This run uses the IHP SG13G2 PDK with a modified .lib file. The gates' delay, capacitance and power values were changed, so the results differ from those of the original IHP SG13G2. The other PDK files (.lef, .gds, wire RC) are unchanged.

$ cat src/rtl/dff_bank_arbiter_pkg.sv
// Shared types and defaults for the shared-register
// round-robin write controller.
package dff_ctrl_pkg;

  localparam int DEF_NUM_REQ = 4;
  localparam int DEF_WIDTH   = 8;
  localparam int DEF_CNT_W   = 8;

  typedef enum logic [1:0] {
    IDLE  = 2'd0,
    WRITE = 2'd1,
    CHECK = 2'd2
  } state_t;

endpackage

$ cat src/rtl/dff_bank_arbiter_if.sv
// Requester handshake and shared-register bus
// between the controller and its environment.
interface dff_bank_arbiter_if
  import dff_ctrl_pkg::*;
#(
  parameter int NUM_REQ = DEF_NUM_REQ,
  parameter int WIDTH   = DEF_WIDTH
);

  logic [NUM_REQ-1:0]       req_valid;
  logic [NUM_REQ*WIDTH-1:0] req_data;
  logic [NUM_REQ-1:0]       req_ready;
  logic                     reg_en;
  logic [WIDTH-1:0]         reg_d;
  logic [WIDTH-1:0]         reg_q;

  modport master (
    output req_valid,
    output req_data,
    output reg_q,
    input  req_ready,
    input  reg_en,
    input  reg_d
  );

  modport slave (
    input  req_valid,
    input  req_data,
    input  reg_q,
    output req_ready,
    output reg_en,
    output reg_d
  );

endinterface

$ cat src/rtl/dff_bank_arbiter_rr.sv
// Combinational round-robin pick: first request
// at or above ptr, wrapping modulo N.
module rr_arbiter
  import dff_ctrl_pkg::*;
#(
  parameter  int N  = DEF_NUM_REQ,
  localparam int IW = $clog2(N)
) (
  input  logic [N-1:0]  req,
  input  logic [IW-1:0] ptr,
  output logic [N-1:0]  gnt,
  output logic [IW-1:0] idx,
  output logic          any
);

  logic [IW-1:0] cand;

  // N is a power of two, so IW-bit addition wraps
  always_comb begin
    gnt  = '0;
    idx  = '0;
    any  = 1'b0;
    cand = '0;
    for (int k = 0; k < N; k++) begin
      cand = ptr + IW'(k);
      if (!any && req[cand]) begin
        any = 1'b1;
        idx = cand;
      end
    end
    gnt[idx] = any;
  end

endmodule

$ cat src/rtl/dff_bank_arbiter.sv
// Round-robin writer for one shared DFF register
// with readback compare and saturating error count.
module dff_bank_arbiter
  import dff_ctrl_pkg::*;
#(
  parameter  int NUM_REQ = DEF_NUM_REQ,
  parameter  int WIDTH   = DEF_WIDTH,
  parameter  int CNT_W   = DEF_CNT_W,
  localparam int IW      = $clog2(NUM_REQ)
) (
  input  logic               clk,
  input  logic               rst,
  dff_bank_arbiter_if.slave  bus,
  output logic               busy,
  output logic [IW-1:0]      grant_id,
  output logic               mismatch,
  output logic [CNT_W-1:0]   err_cnt
);

  state_t               state;
  state_t               state_n;
  logic [IW-1:0]        ptr;
  logic [WIDTH-1:0]     data_q;
  logic [WIDTH-1:0]     sel_data;
  logic [NUM_REQ-1:0]   gnt;
  logic [IW-1:0]        win;
  logic                 any;

  rr_arbiter #(
    .N(NUM_REQ)
  ) u_rr (
    .req(bus.req_valid),
    .ptr(ptr),
    .gnt(gnt),
    .idx(win),
    .any(any)
  );

  // one-hot AND-OR select of the winner's slice
  always_comb begin
    sel_data = '0;
    for (int i = 0; i < NUM_REQ; i++) begin
      if (gnt[i]) begin
        sel_data = sel_data
          | bus.req_data[i*WIDTH +: WIDTH];
      end
    end
  end

  always_comb begin
    state_n       = state;
    bus.reg_en    = 1'b0;
    bus.req_ready = '0;
    mismatch      = 1'b0;
    unique case (state)
      IDLE: begin
        if (any) state_n = WRITE;
      end
      WRITE: begin
        bus.reg_en = 1'b1;
        state_n    = CHECK;
      end
      CHECK: begin
        bus.req_ready[grant_id] = 1'b1;
        mismatch = (bus.reg_q != data_q);
        state_n  = IDLE;
      end
      default: state_n = IDLE;
    endcase
  end

  assign bus.reg_d = data_q;
  assign busy      = (state != IDLE);

  always_ff @(posedge clk) begin
    if (!rst) state <= IDLE;
    else      state <= state_n;
  end

  always_ff @(posedge clk) begin
    if (!rst) begin
      ptr      <= '0;
      grant_id <= '0;
      data_q   <= '0;
      err_cnt  <= '0;
    end else begin
      if (state == IDLE && any) begin
        grant_id <= win;
        data_q   <= sel_data;
        ptr      <= win + 1'b1;
      end
      if (mismatch && err_cnt != '1) begin
        err_cnt <= err_cnt + 1'b1;
      end
    end
  end

endmodule

$ cat src/flat_wrapper.sv
// flat-port wrapper written by rule: the top's interface ports become plain ports
module dff_bank_arbiter_flat import dff_ctrl_pkg::*;
#(
  parameter  int NUM_REQ = DEF_NUM_REQ,
  parameter  int WIDTH   = DEF_WIDTH,
  parameter  int CNT_W   = DEF_CNT_W,
  localparam int IW      = $clog2(NUM_REQ)
)
  (clk, rst, busy, grant_id, mismatch, err_cnt, bus_req_valid, bus_req_data, bus_reg_q, bus_req_ready, bus_reg_en, bus_reg_d);
  dff_bank_arbiter_if #(.NUM_REQ(NUM_REQ), .WIDTH(WIDTH)) bus_i ();
  input  logic clk;
  input  logic rst;
  output logic busy;
  output logic [IW-1:0] grant_id;
  output logic mismatch;
  output logic [CNT_W-1:0] err_cnt;
  input wire logic [$bits(bus_i.req_valid)-1:0] bus_req_valid;
  input wire logic [$bits(bus_i.req_data)-1:0] bus_req_data;
  input wire logic [$bits(bus_i.reg_q)-1:0] bus_reg_q;
  output wire logic [$bits(bus_i.req_ready)-1:0] bus_req_ready;
  output wire logic [$bits(bus_i.reg_en)-1:0] bus_reg_en;
  output wire logic [$bits(bus_i.reg_d)-1:0] bus_reg_d;
  assign bus_i.req_valid = bus_req_valid;
  assign bus_i.req_data = bus_req_data;
  assign bus_i.reg_q = bus_reg_q;
  assign bus_req_ready = bus_i.req_ready;
  assign bus_reg_en = bus_i.reg_en;
  assign bus_reg_d = bus_i.reg_d;
  dff_bank_arbiter #(.NUM_REQ(NUM_REQ), .WIDTH(WIDTH), .CNT_W(CNT_W)) u_core (.clk(clk), .rst(rst), .bus(bus_i), .busy(busy), .grant_id(grant_id), .mismatch(mismatch), .err_cnt(err_cnt));
endmodule
$ cat config.mk
export PLATFORM = ihp-sg13g2
export DESIGN_NAME = dff_bank_arbiter_flat
export DESIGN_NICKNAME = d
export VERILOG_FILES = /design/src/rtl/dff_bank_arbiter_pkg.sv /design/src/rtl/dff_bank_arbiter_if.sv /design/src/rtl/dff_bank_arbiter_rr.sv /design/src/rtl/dff_bank_arbiter.sv /design/src/flat_wrapper.sv
export SDC_FILE = /design/constraint.sdc
export NUM_CORES = 1
export LEC_CHECK = 0
export ABC_CLOCK_PERIOD_IN_PS = 800
export BUFFER_PORTS_ARGS = -buffer_cell sg13g2_buf_2
export CORE_UTILIZATION = 30
export CTS_CLUSTER_DIAMETER = 60
export DETAILED_ROUTE_END_ITERATION = 12
export LIB_FILES = /design/modified/sg13g2_stdcell_typ_1p20V_25C.lib
export PLACE_DENSITY_LB_ADDON = 0.2
export SKIP_LAST_GASP = 1
export SYNTH_ARGS = -nofsm -noshare
export SYNTH_HDL_FRONTEND = slang
export SYNTH_SLANG_ARGS = --single-unit
$ cat constraint.sdc
create_clock -name clk -period 0.8 [get_ports clk]
set_input_delay 0.16 -clock clk [delete_from_list [all_inputs] [get_ports clk]]
set_output_delay 0.16 -clock clk [all_outputs]
set_load 0.01 [all_outputs]
$ cat ihp-sg13g2_excerpts/config.mk
# Some lines of ihp-sg13g2/config.mk
# A value set with ?= is a default, which the design's own settings replace.
export DONT_USE_CELLS += \
sg13g2_lgcp_1 \
sg13g2_sighold \
sg13g2_slgcp_1 \
sg13g2_dfrbp_2
export IO_PLACER_V ?= Metal2
export IO_PLACER_H ?= Metal3
export CORE_MARGIN ?= 17.5
export PLACE_DENSITY ?= 0.65
export MIN_ROUTING_LAYER    ?= Metal2
export MAX_ROUTING_LAYER    ?= Metal5
$ cat ihp-sg13g2_excerpts/tech.lef
# Some lines of ihp-sg13g2/lef/sg13g2_tech.lef
LAYER Metal2
  TYPE ROUTING ;
  DIRECTION VERTICAL ;
  PITCH 0.48 ;
  WIDTH 0.20 ;
END Metal2
LAYER Metal3
  TYPE ROUTING ;
  DIRECTION HORIZONTAL ;
  PITCH 0.42 ;
  WIDTH 0.20 ;
END Metal3
LAYER Metal4
  TYPE ROUTING ;
  DIRECTION VERTICAL ;
  PITCH 0.48 ;
  WIDTH 0.20 ;
END Metal4
LAYER Metal5
  TYPE ROUTING ;
  DIRECTION HORIZONTAL ;
  PITCH 0.42 ;
  WIDTH 0.20 ;
END Metal5
# Some lines of ihp-sg13g2/lef/sg13g2_stdcell.lef
SITE CoreSite
  CLASS CORE ;
  SIZE 0.48 BY 3.78 ;
END CoreSite
$ cat ihp-sg13g2_excerpts/setRC.tcl
# Some lines of ihp-sg13g2/setRC.tcl
# kohm/um and pF/um, for estimates until the routed wires are extracted.
set_layer_rc -layer Metal2 -resistance 2.53519E-03 -capacitance 1.69121E-04
set_layer_rc -layer Metal3 -resistance 1.54329E-03 -capacitance 1.82832E-04
set_layer_rc -layer Metal4 -resistance 6.31424E-04 -capacitance 1.66454E-04
set_layer_rc -layer Metal5 -resistance 6.84051E-04 -capacitance 8.57431E-05
set_wire_rc -signal -resistance 2.07259E-03 -capacitance 1.73072E-04
set_wire_rc -clock -resistance 2.48603E-03 -capacitance 1.44812E-04
$ cat ihp-sg13g2_excerpts/modified/cells.lib
/* modified .lib: these are not the original PDK's values */
/* Excerpt of the modified library that the flow read. Cells: for some kinds of gate, the type with
   the most instances after synthesis of the first run. Some cells of the worst setup path after
   synthesis of the first run are included. Some of that path's arcs have their delay table, with
   only the index points near the path's slews and loads. Of an arc's conditions, only those that
   set its delay on the path are kept. The other tables are samples, cut to their first index
   points. Everything else is left out. */
/* /design/modified/sg13g2_stdcell_typ_1p20V_25C.lib (modified) */
library (sg13g2_stdcell_typ_1p20V_25C) {
  delay_model : table_lookup;
  capacitive_load_unit (1,pf);
  leakage_power_unit : "1pW";
  time_unit : "1ns";
  voltage_unit : "1V";
  nom_voltage : 1.2;
  power_lut_template (POWER_7x7ds1) {
    variable_1 : input_transition_time;
    variable_2 : total_output_net_capacitance;
  }
  lu_table_template (TIMING_DELAY_7x7ds1) {
    variable_1 : input_net_transition;
    variable_2 : total_output_net_capacitance;
  }
  power_lut_template (passive_POWER_7x1ds1) {
    variable_1 : input_transition_time;
  }
  cell (sg13g2_a21o_1) {
    area : 12.7008;
    pin (X) {
      direction : "output";
      function : "((A1*A2)+B1)";
      timing () {
        related_pin : "A2";
        timing_sense : positive_unate;
        timing_type : combinational;
        when : "!B1";
        cell_fall (TIMING_DELAY_7x7ds1) {
          index_1 ("0.0186, 0.0966");
          index_2 ("0.001, 0.0234");
          values ( \
            "0.104575, 0.171634", \
            "0.137076, 0.20482" \
          );
        }
      }
    }
    pin (A1) {
      direction : "input";
      capacitance : 0.00282628;
    }
    pin (A2) {
      direction : "input";
      capacitance : 0.00291963;
    }
    pin (B1) {
      direction : "input";
      capacitance : 0.0027369;
    }
  }
  cell (sg13g2_a21oi_1) {
    area : 9.072;
    cell_leakage_power : 93.8711;
    pin (Y) {
      direction : "output";
      function : "!((A1*A2)+B1)";
      internal_power () {
        related_pin : "B1";
        rise_power (POWER_7x7ds1) {
          index_1 ("0.0186, 0.0966");
          index_2 ("0.001, 0.0234");
          values ( \
            "0.00176382, 0.00211574", \
            "0.00171707, 0.00192001" \
          );
        }
      }
    }
    pin (A1) {
      direction : "input";
      capacitance : 0.00313448;
    }
    pin (A2) {
      direction : "input";
      capacitance : 0.00317147;
    }
    pin (B1) {
      direction : "input";
      capacitance : 0.00299342;
    }
  }
  cell (sg13g2_a21oi_2) {
    area : 14.5152;
    pin (Y) {
      direction : "output";
      function : "!((A1*A2)+B1)";
      timing () {
        related_pin : "A1";
        timing_sense : negative_unate;
        timing_type : combinational;
        cell_rise (TIMING_DELAY_7x7ds1) {
          index_1 ("0.0186, 0.0966");
          index_2 ("0.001, 0.0468");
          values ( \
            "0.0443968, 0.185661", \
            "0.0699898, 0.219329" \
          );
        }
      }
    }
    pin (A1) {
      direction : "input";
      capacitance : 0.00604556;
    }
    pin (A2) {
      direction : "input";
      capacitance : 0.00632349;
    }
    pin (B1) {
      direction : "input";
      capacitance : 0.00586571;
    }
  }
  cell (sg13g2_and3_1) {
    area : 12.7008;
    cell_leakage_power : 95.3303;
    pin (X) {
      direction : "output";
      function : "(A*B*C)";
    }
    pin (A) {
      direction : "input";
      capacitance : 0.00360072;
    }
    pin (B) {
      direction : "input";
      capacitance : 0.00357046;
    }
    pin (C) {
      direction : "input";
      capacitance : 0.00358192;
    }
  }
  cell (sg13g2_and4_1) {
    area : 14.5152;
    pin (X) {
      direction : "output";
      function : "(A*B*C*D)";
      timing () {
        related_pin : "D";
        timing_sense : positive_unate;
        timing_type : combinational;
        cell_rise (TIMING_DELAY_7x7ds1) {
          index_1 ("0.0186, 0.0966");
          index_2 ("0.001, 0.0234, 0.039");
          values ( \
            "0.0977683, 0.15576, 0.187629", \
            "0.117333, 0.175594, 0.207374" \
          );
        }
      }
    }
    pin (A) {
      direction : "input";
      capacitance : 0.00336507;
    }
    pin (B) {
      direction : "input";
      capacitance : 0.00354402;
    }
    pin (C) {
      direction : "input";
      capacitance : 0.00353749;
    }
    pin (D) {
      direction : "input";
      capacitance : 0.00354879;
    }
  }
  cell (sg13g2_and4_2) {
    area : 16.3296;
    pin (X) {
      direction : "output";
      function : "(A*B*C*D)";
      timing () {
        related_pin : "A";
        timing_sense : positive_unate;
        timing_type : combinational;
        cell_rise (TIMING_DELAY_7x7ds1) {
          index_1 ("0.0966, 0.174, 0.3294");
          index_2 ("0.001, 0.0468");
          values ( \
            "0.121958, 0.191766", \
            "0.141763, 0.212106", \
            "0.172863, 0.245207" \
          );
        }
      }
    }
    pin (A) {
      direction : "input";
      capacitance : 0.00337061;
    }
    pin (B) {
      direction : "input";
      capacitance : 0.00353946;
    }
    pin (C) {
      direction : "input";
      capacitance : 0.00353635;
    }
    pin (D) {
      direction : "input";
      capacitance : 0.00354588;
    }
  }
  cell (sg13g2_buf_2) {
    area : 9.072;
    cell_leakage_power : 134.343;
    pin (X) {
      direction : "output";
      function : "A";
    }
    pin (A) {
      direction : "input";
      capacitance : 0.00364077;
    }
  }
  cell (sg13g2_buf_4) {
    area : 14.5152;
    pin (X) {
      direction : "output";
      function : "A";
      timing () {
        related_pin : "A";
        timing_sense : positive_unate;
        timing_type : combinational;
        cell_fall (TIMING_DELAY_7x7ds1) {
          index_1 ("0.0186, 0.0966");
          index_2 ("0.001, 0.0936");
          values ( \
            "0.0437112, 0.0886522", \
            "0.0698916, 0.115539" \
          );
        }
      }
    }
    pin (A) {
      direction : "input";
      capacitance : 0.00514599;
    }
  }
  cell (sg13g2_dfrbpq_1) {
    area : 48.9888;
    cell_leakage_power : 546.252;
    pin (Q) {
      direction : "output";
      function : "IQ";
      timing () {
        related_pin : "CLK";
        timing_sense : non_unate;
        timing_type : rising_edge;
        cell_rise (TIMING_DELAY_7x7ds1) {
          index_1 ("0.0186, 0.0966");
          index_2 ("0.0234, 0.039");
          values ( \
            "0.181676, 0.217195", \
            "0.212956, 0.24857" \
          );
        }
      }
    }
    pin (CLK) {
      direction : "input";
      capacitance : 0.00282507;
      internal_power () {
        rise_power (passive_POWER_7x1ds1) {
          index_1 ("0.0186, 0.0966, 0.174");
          values ( \
            "0.0150236, 0.0144983, 0.0145342" \
          );
        }
      }
    }
    pin (D) {
      direction : "input";
      capacitance : 0.00144801;
    }
    pin (RESET_B) {
      direction : "input";
      capacitance : 0.00518839;
    }
    ff (IQ,IQN) {
      clear : "RESET_B'";
      clocked_on : "CLK";
      next_state : "D";
    }
  }
  cell (sg13g2_inv_1) {
    area : 5.4432;
    cell_leakage_power : 66.7834;
    pin (Y) {
      direction : "output";
      function : "!(A)";
      timing () {
        related_pin : "A";
        timing_sense : negative_unate;
        timing_type : combinational;
        cell_rise (TIMING_DELAY_7x7ds1) {
          index_1 ("0.0186, 0.0966");
          index_2 ("0.001, 0.0234");
          values ( \
            "0.0131614, 0.054334", \
            "0.0254934, 0.0815226" \
          );
        }
      }
    }
    pin (A) {
      direction : "input";
      capacitance : 0.00412913;
    }
  }
  cell (sg13g2_mux2_1) {
    area : 18.144;
    cell_leakage_power : 278.363;
    pin (X) {
      direction : "output";
      function : "(!S*A0)+(S*A1)";
      timing () {
        related_pin : "A0";
        timing_sense : positive_unate;
        timing_type : combinational;
        cell_rise (TIMING_DELAY_7x7ds1) {
          index_1 ("0.0186, 0.0966");
          index_2 ("0.001, 0.0234");
          values ( \
            "0.0489904, 0.092782", \
            "0.0710123, 0.11501" \
          );
        }
      }
    }
    pin (A0) {
      direction : "input";
      capacitance : 0.00400399;
    }
    pin (A1) {
      direction : "input";
      capacitance : 0.00415384;
    }
    pin (S) {
      direction : "input";
      capacitance : 0.00727245;
    }
  }
  cell (sg13g2_nand2_1) {
    area : 7.2576;
    cell_leakage_power : 95.8698;
    pin (Y) {
      direction : "output";
      function : "!(A*B)";
      timing () {
        related_pin : "A";
        timing_sense : negative_unate;
        timing_type : combinational;
        cell_rise (TIMING_DELAY_7x7ds1) {
          index_1 ("0.0186, 0.0966");
          index_2 ("0.001, 0.0234, 0.039");
          values ( \
            "0.0134036, 0.0512476, 0.0767566", \
            "0.0257863, 0.0764127, 0.102832" \
          );
        }
      }
    }
    pin (A) {
      direction : "input";
      capacitance : 0.00401144;
    }
    pin (B) {
      direction : "input";
      capacitance : 0.00413959;
    }
  }
  cell (sg13g2_nor2_1) {
    area : 7.2576;
    cell_leakage_power : 85.4112;
    pin (Y) {
      direction : "output";
      function : "!(A+B)";
      timing () {
        related_pin : "A";
        timing_sense : negative_unate;
        timing_type : combinational;
        cell_rise (TIMING_DELAY_7x7ds1) {
          index_1 ("0.0186, 0.0966");
          index_2 ("0.001, 0.0234");
          values ( \
            "0.0343973, 0.141792", \
            "0.0538007, 0.167313" \
          );
        }
      }
    }
    pin (A) {
      direction : "input";
      capacitance : 0.003588;
    }
    pin (B) {
      direction : "input";
      capacitance : 0.00344449;
    }
  }
  cell (sg13g2_o21ai_1) {
    area : 9.072;
    cell_leakage_power : 174.763;
    pin (Y) {
      direction : "output";
      function : "!((A1+A2)*B1)";
      timing () {
        related_pin : "A1";
        timing_sense : negative_unate;
        timing_type : combinational;
        cell_rise (TIMING_DELAY_7x7ds1) {
          index_1 ("0.0186, 0.0966");
          index_2 ("0.001, 0.0234, 0.039");
          values ( \
            "0.0588205, 0.196792, 0.291266", \
            "0.0839065, 0.225308, 0.320031" \
          );
        }
      }
      internal_power () {
        related_pin : "B1";
        rise_power (POWER_7x7ds1) {
          index_1 ("0.0186, 0.0966, 0.174");
          index_2 ("0.001, 0.0234, 0.039");
          values ( \
            "0.00131187, 0.00170969, 0.00170378", \
            "0.00119306, 0.00152686, 0.00155704", \
            "0.00130792, 0.0014148, 0.00152043" \
          );
        }
      }
    }
    pin (A1) {
      direction : "input";
      capacitance : 0.00367499;
    }
    pin (A2) {
      direction : "input";
      capacitance : 0.00364125;
    }
    pin (B1) {
      direction : "input";
      capacitance : 0.0034985;
    }
  }
  cell (sg13g2_or2_1) {
    area : 9.072;
    cell_leakage_power : 97.6607;
    pin (X) {
      direction : "output";
      function : "(A+B)";
      timing () {
        related_pin : "A";
        timing_sense : positive_unate;
        timing_type : combinational;
        cell_rise (TIMING_DELAY_7x7ds1) {
          index_1 ("0.0186, 0.0966");
          index_2 ("0.001, 0.0234");
          values ( \
            "0.052421, 0.113777", \
            "0.0869833, 0.148826" \
          );
        }
      }
    }
    pin (A) {
      direction : "input";
      capacitance : 0.00293781;
    }
    pin (B) {
      direction : "input";
      capacitance : 0.00273357;
    }
  }
  cell (sg13g2_tiehi) {
    area : 7.2576;
    cell_leakage_power : 65.034;
    pin (L_HI) {
      direction : "output";
      function : "1";
    }
  }
  cell (sg13g2_xor2_1) {
    area : 14.5152;
    cell_leakage_power : 162.639;
    pin (X) {
      direction : "output";
      function : "(A^B)";
      timing () {
        related_pin : "A";
        timing_sense : non_unate;
        timing_type : combinational;
        cell_rise (TIMING_DELAY_7x7ds1) {
          index_1 ("0.0186, 0.0966, 0.174");
          index_2 ("0.001, 0.0234, 0.039");
          values ( \
            "0.0422829, 0.13728, 0.202344", \
            "0.0628845, 0.161112, 0.226387", \
            "0.075492, 0.181174, 0.246995" \
          );
        }
      }
    }
    pin (A) {
      direction : "input";
      capacitance : 0.00844555;
    }
    pin (B) {
      direction : "input";
      capacitance : 0.00754935;
    }
  }
}
Results with the modified .lib:
## The excerpt's cells in the synthesized netlist of the first run

Cells by type:

| cell type | number | area of all instances (sq um) |
|---|---|---|
| a21oi_1 | 24 | 217.7 |
| dfrbpq_1 | 22 | 1077.8 |
| o21ai_1 | 20 | 181.4 |
| inv_1 | 15 | 81.6 |
| and3_1 | 11 | 139.7 |
| xor2_1 | 8 | 116.1 |
| nand2_1 | 8 | 58.1 |
| nor2_1 | 8 | 58.1 |
| buf_2 | 5 | 45.4 |
| mux2_1 | 4 | 72.6 |
| a21o_1 | 4 | 50.8 |
| or2_1 | 3 | 27.2 |
| a21oi_2 | 2 | 29.0 |
| and4_1 | 2 | 29.0 |
| buf_4 | 2 | 29.0 |
| and4_2 | 1 | 16.3 |
| tiehi | 1 | 7.3 |
| other types (11) | 42 | 469.9 |
| total | 182 | 2707.0 |

## Slew, load and delay along the worst setup path after synthesis of the first run

No wires, ideal clock.

- Path type: reg-to-reg
- Clock arrival at the launching flip-flop: 0.0000 ns

Arc by arc:

| cell type | pins | transitions | input transition (ns) | fanout | load capacitance (pF) | cell delay (ns) | arrival at the output (ns) |
|---|---|---|---|---|---|---|---|
| dfrbpq_1 | CLK -> Q | rise -> rise | 0.0000 | 7 | 0.0369 | 0.2049 | 0.2049 |
| and4_2 | A -> X | rise -> rise | 0.1289 | 5 | 0.0188 | 0.1574 | 0.3623 |
| and4_1 | D -> X | rise -> rise | 0.0518 | 2 | 0.0062 | 0.1197 | 0.4820 |
| a221oi_1 | B1 -> Y | rise -> fall | 0.0362 | 1 | 0.0049 | 0.0727 | 0.5547 |
| buf_4 | A -> X | fall -> fall | 0.0902 | 8 | 0.0334 | 0.0837 | 0.6384 |
| a21o_1 | A2 -> X | fall -> fall | 0.0293 | 1 | 0.0061 | 0.1243 | 0.7627 |
| a21oi_2 | A1 -> Y | fall -> rise | 0.0380 | 1 | 0.0014 | 0.0521 | 0.8148 |

- Data arrival time: 0.8148 ns
- Required time: 0.6985 ns
- Path slack: -0.1163 ns

Results with the modified .lib:
==> out/qor.yml, run 1 <==
worst_setup_path:
  startpoint_type: "flip-flop"
  worstPathRequired_ns: 0.83
  rrSetupSlack_ns: -0.12
  worstSetupPathType: "flip-flop to flip-flop"
  cp-endpoint: "u_core.bus.reg_d[0]$_SDFFE_PN0P_"
  critPathMaxFanout: 7
  r2r-start: "u_core.ptr[1]$_SDFFE_PN0P_"
  r2r_cells: 8
  startpoint: "u_core.ptr[1]$_SDFFE_PN0P_"
  worstPathArrival_ns: 0.96
  endpoint_kind: "flip-flop"
  timing.rr.end: "u_core.bus.reg_d[0]$_SDFFE_PN0P_"
final_layout:
  regArea_sq_mm: 0.00110
  area_delta_synth_final_pct: 56.1
  final_layout_size_suffix_gt1_frac: 0.385
  nNetsFinal: 383
  fin_area_sq_mm: 0.00423
  antenna_cells: 0
  multi_input_area_sq_mm: 0.00153
  nFillCells: 537
global_route:
  grt_usage: 0.0600
  gr-total-overflow: 0
  grt_pass1_wl_microns: 11300
  antenna_found_initial: 0
  grt_pass1_vias: 1796
  grt_max_degree: 9
power:
  power_density_mw_per_mm2: 852
  p_leak_nw: 313
  ir_worst_vdd_mv: 5.84
timing:
  fin_crit_sh: 1.15
  finalClockSkew_ns: 0.00430
  slew_violations: 0
  tightest_slew_ns: 0.179
  rsz0062_at_grt: "true"
  setup_viol: 20
  tns_ns: -1.49
  post-route-min-period_ns: 0.923
  slew_headroom: 0.929
  drv_fanout: 0
  hold_viol_final: 0
  timing.hold.ws_ns: 0.221
  fin_ws_ns: -0.123
  max_freq_ghz: 1.08
routing:
  drt_iter0_drc: 99
  vias: 1727
  first_pass_iters: 4
  drc_errors: 0
  wire_per_inst_microns: 21.8
  avgViaCountPerCell: 5.11
  antenna_left: 0
  wl_microns: 7380
clock_network:
  cts.sinks: 22
  cts_buffers: 5
  htreeDepth: 2
  root_buffer: "buf_4"
  cts_tree: "built"
  clk_pin_slew_ns: 0.03
  clock_latency_ns: 0.14
  clockBufferDepth: 2
  cts_hold_buf: 0
synth:
  synth_comb_area_leader: "compound AO/OA/AOI/OAI gates"
  synth.area.mux_share: 0.0268
  synthSimpleGateAreaFrac: 0.216
  synth_xor_area_frac: 0.0483
  synthFlopType: "dfrbpq_1"
  synthTopCellsByArea: "dfrbpq_1, a21oi_1, o21ai_1, a221oi_1, and3_1"
  syn-mean-instance-area_sq_um: 14.9
  syn_area_sq_mm: 0.00271
  synth_largest_area_cell: "dfrbpq_1"
  yosysUniqueCellTypes: 28
  yosysWarnings: 1
  synthCells: 182
  synth.top_cell.area_share: 0.398
  synth-compound-area-share: 0.240
  yosys_register_bits: 22
  yosysSeqAreaShare: 0.398
floorplan:
  row_count: 24
  nWellTaps: 0
  initial_core_util: 0.316
  die_w_microns: 130
  core_sq_mm: 0.00858
  ios: 71
  die_h_microns: 130
  dieArea_sq_mm: 0.0169
placed_design:
  hpwl_microns: 6040
  dpl_cell_area_sq_mm: 0.00392
  routabilityCongestion: 0.569
  port_buffers: 70
outcome:
  status: "finished, violations left"
  violations: "setup timing"
worst_hold_path:
  min_path_type: "input pin to flip-flop"
job:
  cap_violations: 0
==> synth_stat cells (all sizes together) (5+ instances only) <==
master and instances:
nand2 8, xor2 8, buf 11, nor2b 5, and2 5, and3 11, nor2 8, a221oi 11
dfrbpq 22, a21oi 26, o21ai 20, inv 15
==> layout make-up <==
cell class,count,share of cell area
multi-input cells,133,0.361
repair buffers,138,0.299
flip-flops and latches,22,0.260
tie cells,22,0.0378
clock buffers,8,0.0223
inverters,15,0.0193
==> registers in the layout, indices dropped and copies added, names as in the netlist <==
name	count
u_core.bus.reg_d	8
u_core.grant_id	2
u_core.state	2
u_core.err_cnt	8
u_core.ptr	2
==> how the worst min path moves through the flow <==
stage | from | slack (ns) | depth (start not counted) | to
final | rst | 0.22 | 4 | u_core.err_cnt[1]$_SDFFE_PN0P_
after global routing | rst | 0.22 | 4 | u_core.err_cnt[1]$_SDFFE_PN0P_
after CTS | rst | 0.21 | 4 | u_core.err_cnt[1]$_SDFFE_PN0P_
after detailed placement | u_core.grant_id[0]$_SDFFE_PN0P_ | 0.29 | 2 | u_core.grant_id[0]$_SDFFE_PN0P_
after global placement | u_core.grant_id[0]$_SDFFE_PN0P_ | 0.27 | 2 | u_core.grant_id[0]$_SDFFE_PN0P_
after floorplan | rst | 0.24 | 2 | u_core.ptr[0]$_SDFFE_PN0P_
==> critical path: stages, from the launching register on <==
cell	delay, ns
dfrbpq_2	0.19
mux2_1	0.11
a22oi_1	0.09
buf_4	0.10
buf_2	0.06
buf_8	0.05
a21oi_2	0.05
o21ai_1	0.10
a21oi_1	0.08
==> routing by layer <==
metal / wire, microns / GRT usage
Metal5: 0 / 0
Metal4: 198 / 0
Metal3: 3370 / 0.0973
Metal2: 3800 / 0.149
==> where the power goes <==
| part | internal, mW | total, mW | switching, mW |
|---|---|---|---|
| sequential | 2.21 | 2.27 | 0.0605 |
| combinational | 0.372 | 0.840 | 0.467 |
| clock | 0.219 | 0.486 | 0.266 |
| total | 2.81 | 3.60 | 0.794 |
==> per-stage QoR <==
step / instances / total power [mW] / utilization / setup WS [ns]
5_1_grt: 338 / 3.76 / 0.493 / -0.188
3_3_place_gp: 322 / 3.02 / 0.457 / -0.157
3_5_place_dp: 322 / 3.03 / 0.457 / -0.158
4_1_cts: 336 / 3.57 / 0.482 / -0.117
6_report: 338 / 3.60 / 0.493 / -0.123
2_1_floorplan: 203 / 2.67 / - / -0.0490
==> placed cells by master, fill, tap and decap left out, types with 6 or more instances in the layout <==
cell type and count:
o21ai_1 20, a221oi_1 11, a21oi_1 13, dfrbpq_1 10
dfrbpq_2 12, buf_4 10, buf_2 80, nand2_1 6
buf_1 51, tiehi 22, a21oi_2 13, xor2_1 8
and3_1 11, inv_1 15, nor2_1 8
==> repair_timing <==
action                                  in CTS  in global routing
pin swaps                                   26                 20
setup buffers                                7                  6
endpoints found under the setup margin      20                 25
gates resized for setup                     16                 15
==> kinds of logic after synthesis <==
family,Yosys count
mux,4
buf+inv,26
other cells,1
simple gates,58
flops,22
xor+xnor,9
compound gates,62
Power figures use the tool's default switching activity.
==> run 2, diff against run 1 <==
--- a/config.mk
+++ b/config.mk
@@ -12,7 +12,7 @@
 export DETAILED_ROUTE_END_ITERATION = 12
 export LIB_FILES = /design/modified/sg13g2_stdcell_typ_1p20V_25C.lib
 export PLACE_DENSITY_LB_ADDON = 0.2
-export SKIP_LAST_GASP = 1
+export SETUP_SLACK_MARGIN = 0.3
 export SYNTH_ARGS = -nofsm -noshare
 export SYNTH_HDL_FRONTEND = slang
 export SYNTH_SLANG_ARGS = --single-unit
Results with the modified .lib:
==> run 2 against run 1 <==
  * Clock power down 3%
  * Die area stayed put
  * First-iteration DRC count decreased by 10%
  * Critical path type is now flip-flop to primary output
  * Cell count up 2.7%
  * Global-route usage rose by 0.10 points
  * Non-clock buffer count up 10
  * Critical endpoint is now mismatch
  * Clock skew fell by 0.0025 ns
  * Setup slack got worse by 0.010 ns
  * Via count increased by 4.0%
  * Sequential share of layout area down 2.1 points
  * Cell area rose by 10%
  * The run still ends with setup timing unresolved
==> out/qor.yml, run 2 (same netlist as run 1, synthesis figures left out) <==
final_layout:
  fin_area_sq_mm: 0.00466
  final_cell_mix: "buf_2, buf_1, buf_8"
  mostFrequentLayoutCell: "buf_2"
  area_delta_synth_final_pct: 72.0
  final_layout_size_suffix_gt1_frac: 0.490
  antenna_cells: 0
  utilization: 0.543
  nNetsFinal: 393
timing:
  fin_crit_sh: 1.17
  max_freq_ghz: 1.07
  setup_viol: 20
  tns_ns: -1.71
  hold_viol_final: 0
  slew_violations: 0
  post-route-min-period_ns: 0.934
  rsz0062_at_grt: "true"
  fin_ws_ns: -0.134
  finalClockSkew_ns: 0.00180
  slew_headroom: 0.933
  tightest_slew_ns: 0.169
  drv_fanout: 0
routing:
  vias: 1796
  wl_microns: 7750
  drc_errors: 0
  wire_per_inst_microns: 22.3
  antenna_left: 0
  drt_iter0_drc: 89
  first_pass_iters: 4
  avgViaCountPerCell: 5.18
outcome:
  violations: "setup timing"
  status: "finished, violations left"
worst_setup_path:
  rrSetupSlack_ns: -0.12
  startpoint_type: "flip-flop"
  r2r-start: "u_core.ptr[1]$_SDFFE_PN0P_"
  crit_slowest_cell: "nor4_2"
  path_cells: "xor2_1 > nor4_2 > a21oi_2 > buf_2 > buf_2"
  critPathMaxFanout: 2
  timing.rr.end: "u_core.bus.reg_d[6]$_SDFFE_PN0P_"
  crit_top_cell: "buf_2"
  worstPathArrival_ns: 0.77
  r2r_cells: 7
  worstSetupPathType: "flip-flop to primary output"
  endpoint_kind: "primary output"
  worstPathRequired_ns: 0.64
  critical-path-max-stage-delay_ns: 0.19
clock_network:
  clock_latency_ns: 0.14
  cts_tree: "built"
  cts.sinks: 22
  clk_pin_slew_ns: 0.03
  root_buffer: "buf_4"
  cts_buffers: 5
  htreeDepth: 2
  clockBufferDepth: 2
job:
  cap_violations: 0
worst_hold_path:
  min_path_type: "input pin to flip-flop"
  min_path_cells: 3
  worstHoldStart: "rst"
  min_delay_worst_endpoint: "u_core.err_cnt[1]$_SDFFE_PN0P_"
global_route:
  gr-total-overflow: 0
  grt_use_metal3: 0.109
  global_route.usage.metal2: 0.138
  use_metal4: 0
  grt_usage: 0.0610
  grt_pass1_wl_microns: 11700
  busiest_layer: "Metal2"
  grt_max_degree: 9
  grt_pass1_vias: 1961
  antenna_found_initial: 0
power:
  power_density_mw_per_mm2: 803
  ir_worst_vdd_mv: 7.99
  finalPower_mw: 3.74
  p_leak_nw: 296
placed_design:
  hpwl_microns: 6000
  dpl_cell_area_sq_mm: 0.00394
  port_buffers: 70
  routabilityCongestion: 0.560
floorplan:
  dieArea_sq_mm: 0.0169
  die_w_microns: 130
  initial_core_util: 0.316
  die_h_microns: 130
  nWellTaps: 0
  row_count: 24
  ios: 71
  core_sq_mm: 0.00858
## run 2: changes by cell type in the layout (fill, tap and decap cells not counted), moves of 2 or more
cell | previous run | this run
nor3_1 | 2 | 0
nor2b_2 | 1 | 3
buf_1 | 51 | 37
a21oi_2 | 13 | 17
dfrbpq_2 | 12 | 19
buf_2 | 80 | 85
a21oi_1 | 13 | 9
nor2b_1 | 4 | 2
dfrbpq_1 | 10 | 3
nor3_2 | 2 | 4
buf_8 | 5 | 23
## run 2: per-stage QoR
stage / setup slack, ns / hold slack [ns] / cells
6_report: -0.134 / 0.195 / 347
5_1_grt: -0.192 / 0.196 / 347
4_1_cts: -0.138 / 0.194 / 340
3_5_place_dp: -0.150 / 0.281 / 319
3_3_place_gp: -0.146 / 0.279 / 319
2_1_floorplan: -0.0490 / 0.238 / 203
## run 2: report_power, final
group	internal (mW)	switching, mW
sequential	2.22	0.0698
combinational	0.472	0.501
clock	0.207	0.264
total	2.90	0.834
## run 2: layer usage
metal | routed length (microns) | share of wire
Metal2 | 3990 | 0.52
Metal3 | 3630 | 0.47
Metal4 | 123 | 0.016
Metal5 | 0 | 0
## run 2: layout make-up
type	count	area, sq um
tie	22	160
multi-input combinational	133	1570
timing repair buffer	148	1640
inverter	15	81.6
fill	502	3920
sequential	22	1110
clock buffer	7	87.1
## run 2: worst max-delay path by stage
stage	startpoint	to	slack, ns	depth (start not counted)
5_1_grt	u_core.bus.reg_d[6]$_SDFFE_PN0P_	mismatch	-0.19	5
6_report	u_core.bus.reg_d[6]$_SDFFE_PN0P_	mismatch	-0.13	5
4_1_cts	u_core.bus.reg_d[5]$_SDFFE_PN0P_	mismatch	-0.14	5
2_1_floorplan	u_core.err_cnt[0]$_SDFFE_PN0P_	u_core.err_cnt[4]$_SDFFE_PN0P_	-0.05	6
3_3_place_gp	bus_req_valid[0]	u_core.bus.reg_d[5]$_SDFFE_PN0P_	-0.15	8
3_5_place_dp	bus_reg_q[5]	u_core.err_cnt[5]$_SDFFE_PN0P_	-0.15	8
## run 2: critical path, delay by kind of cell (launching register included)
kind	cells	cell delay, ns
flip-flops	1	0.16
AND/OR/NAND/NOR	1	0.19
AO/OA/AOI/OAI	1	0.10
buffers and inverters	2	0.13
XOR/XNOR	1	0.08
## run 2: repair_timing
| item | in CTS | in global routing |
|---|---|---|
| pin swaps | 32 | 11 |
| setup buffers | 14 | 7 |
| setup endpoints to repair | 47 | 47 |
| gates resized for setup | 55 | 23 |
| gates cloned | 0 | 0 |
| hold buffers | 0 | 0 |
==> run 3, diff against run 2 <==
--- a/config.mk
+++ b/config.mk
@@ -15,4 +15,5 @@
 export SETUP_SLACK_MARGIN = 0.3
 export SYNTH_ARGS = -nofsm -noshare
 export SYNTH_HDL_FRONTEND = slang
+export SYNTH_HIERARCHICAL = 1
 export SYNTH_SLANG_ARGS = --single-unit
Results with the modified .lib:
==> run 3 against run 2 <==
  * The run still ends with setup timing unresolved
  * Via count decreased by 2.3%
  * Sequential share of layout area decreased by 0.37 points
  * Sequential power hardly changed
  * Synthesized cell count is 7.1% lower
  * Synthesized area shrank 3.5%
  * Flip-flop and latch count stayed put
  * Count of clock-buffer cells in the layout is 1 higher
  * Critical path type is now flip-flop to flip-flop
  * Largest power group unchanged
==> out/qor.yml, run 3 <==
outcome:
  status: "finished, violations left"
  violations: "setup timing"
floorplan:
  initial_core_util: 0.311
  nWellTaps: 0
  core_sq_mm: 0.00840
  row_count: 24
  dieArea_sq_mm: 0.0165
  ios: 71
  die_h_microns: 128
  die_w_microns: 128
routing:
  drt_iter0_drc: 97
  vias: 1754
  antenna_left: 0
  drc_errors: 0
  first_pass_iters: 4
  wl_microns: 7680
  avgViaCountPerCell: 5.04
  wire_per_inst_microns: 22.1
worst_hold_path:
  min_path_type: "input pin to flip-flop"
final_layout:
  final_cell_mix: "buf_2, buf_1, buf_8, tiehi, dfrbpq_2"
  fin_area_sq_mm: 0.00474
  final_layout_size_suffix_gt1_frac: 0.460
  area_delta_synth_final_pct: 81.3
  multi_input_area_sq_mm: 0.00154
  nNetsFinal: 393
  stdcell_count: 348
  antenna_cells: 0
  regArea_sq_mm: 0.00111
  nFillCells: 476
  mostFrequentLayoutCell: "buf_2"
synth:
  synth-compound-area-share: 0.203
  synthFlopType: "dfrbpq_1"
  yosysUniqueCellTypes: 29
  synth.area.mux_share: 0.0563
  synth_commonest_cells: "dfrbpq_1, and2_1, a21oi_1"
  synth_comb_area_leader: "simple AND/OR/NAND/NOR gates"
  yosysSeqAreaShare: 0.413
  syn-mean-instance-area_sq_um: 15.5
  synth.top_cell.area_share: 0.413
  syn_area_sq_mm: 0.00261
  synth_largest_area_cell: "dfrbpq_1"
  synthCells: 169
  synth_xor_area_frac: 0.0500
  synth_most_common_cell: "dfrbpq_1"
  synthTopCellsByArea: "dfrbpq_1, a221oi_1, and2_1, a21oi_1, mux2_1"
  yosys_register_bits: 22
  yosysWarnings: 5
  synthSimpleGateAreaFrac: 0.249
power:
  p_leak_nw: 282
  power_density_mw_per_mm2: 788
  ir_worst_vdd_mv: 5.67
timing:
  rsz0062_at_grt: "true"
  tightest_slew_ns: 0.172
  setup_viol: 20
  slew_headroom: 0.932
  max_freq_ghz: 1.07
  fin_ws_ns: -0.136
  finalClockSkew_ns: 0.00502
  slew_violations: 0
  drv_fanout: 0
  post-route-min-period_ns: 0.936
  tns_ns: -1.68
  fin_crit_sh: 1.17
  timing.hold.ws_ns: 0.227
  hold_viol_final: 0
worst_setup_path:
  endpoint_kind: "flip-flop"
  startpoint_type: "flip-flop"
  worstPathArrival_ns: 0.97
  critPathMaxFanout: 8
  worstSetupPathType: "flip-flop to flip-flop"
  worstPathRequired_ns: 0.84
clock_network:
  cts_tree: "built"
  clk_pin_slew_ns: 0.03
  root_buffer: "buf_4"
  clock_latency_ns: 0.14
  clockBufferDepth: 2
  cts_buffers: 5
  cts.sinks: 22
  htreeDepth: 2
placed_design:
  dpl_cell_area_sq_mm: 0.00396
  dp_cells: 311
  port_buffers: 70
  routabilityCongestion: 0.541
  hpwl_microns: 6150
global_route:
  grt_pass1_wl_microns: 11700
  grt_max_degree: 9
  grt_usage: 0.0652
  grt_pass1_vias: 1779
  antenna_found_initial: 0
  gr-total-overflow: 0
job:
  cap_violations: 0
==> run 3: changes by cell type in the layout (fill, tap and decap cells not counted), moves of 6 or more <==
cell,previous run,this run
a21oi_2,17,6
nor2b_1,2,10
and3_1,11,2
o21ai_1,20,14
and2_1,4,15
buf_2,85,79
inv_1,15,2
buf_1,37,50
a22oi_1,1,10
==> run 3: layout make-up <==
class,instances,share of cell area
clock buffer,8,0.0199
tie,22,0.0337
sequential,22,0.235
timing repair buffer,155,0.367
inverter,6,0.0195
multi-input combinational,135,0.324
==> run 3: stage by stage <==
stage | setup slack [ns] | utilization | total power [mW]
floorplan | -0.0578 | - | 2.66
global placement | -0.140 | 0.472 | 3.00
detailed placement | -0.165 | 0.472 | 3.01
global route | -0.207 | 0.564 | 3.89
CTS | -0.106 | 0.533 | 3.64
finish | -0.136 | 0.564 | 3.73
==> run 3: critical path, cell delays in order (launching register included) <==
cell and delay (ns):
dfrbpq_2 0.18, nand2b_1 0.06, a221oi_1 0.20, nor2_2 0.12, a221oi_1 0.19, a21oi_1 0.09
==> run 3: logic make-up (layout without fill, tap and decap cells) <==
| family | Yosys count | count (layout) |
|---|---|---|
| compound gates | 50 | 50 |
| xor+xnor | 9 | 9 |
| buf+inv | 11 | 169 |
| flops | 22 | 22 |
| mux | 8 | 8 |
| other cells | 1 | 22 |
| simple gates | 68 | 68 |
==> run 3: final timing paths <==
| kind | start | end | slack, ns | depth (start not counted) |
|---|---|---|---|---|
| max reg2reg | u_core/ptr[0]$_SDFFE_PN0P_ | u_core/bus.reg_d[4]$_SDFFE_PN0P_ | -0.14 | 5 |
| min reg2reg | u_core/err_cnt[5]$_SDFFE_PN0P_ | u_core/err_cnt[5]$_SDFFE_PN0P_ | 0.29 | 2 |
| min | bus_req_data[15] | u_core/bus.reg_d[7]$_SDFFE_PN0P_ | 0.23 | 3 |
| max | u_core/ptr[0]$_SDFFE_PN0P_ | u_core/bus.reg_d[4]$_SDFFE_PN0P_ | -0.14 | 5 |
==> run 3: timing repair <==
| item | in CTS | in global routing |
|---|---|---|
| hold buffers | 0 | 0 |
| setup buffers | 24 | 5 |
| hold endpoints to repair | 0 | 0 |
| gates resized for setup | 46 | 20 |
| pin swaps | 24 | 16 |
| endpoints found under the setup margin | 46 | 46 |
==> run 3: metal layers <==
metal	wire, microns	vias to the layer above	GRT usage
Metal5	0	-	0
Metal2	4580	751	0.180
Metal4	186	0	0.00203
Metal3	2910	32	0.0901
Metal1	-	971	-
==> run 3: power by group <==
part,switching (mW),internal (mW)
clock network,0.280,0.219
logic,0.467,0.463
registers,0.0783,2.22
total,0.826,2.91
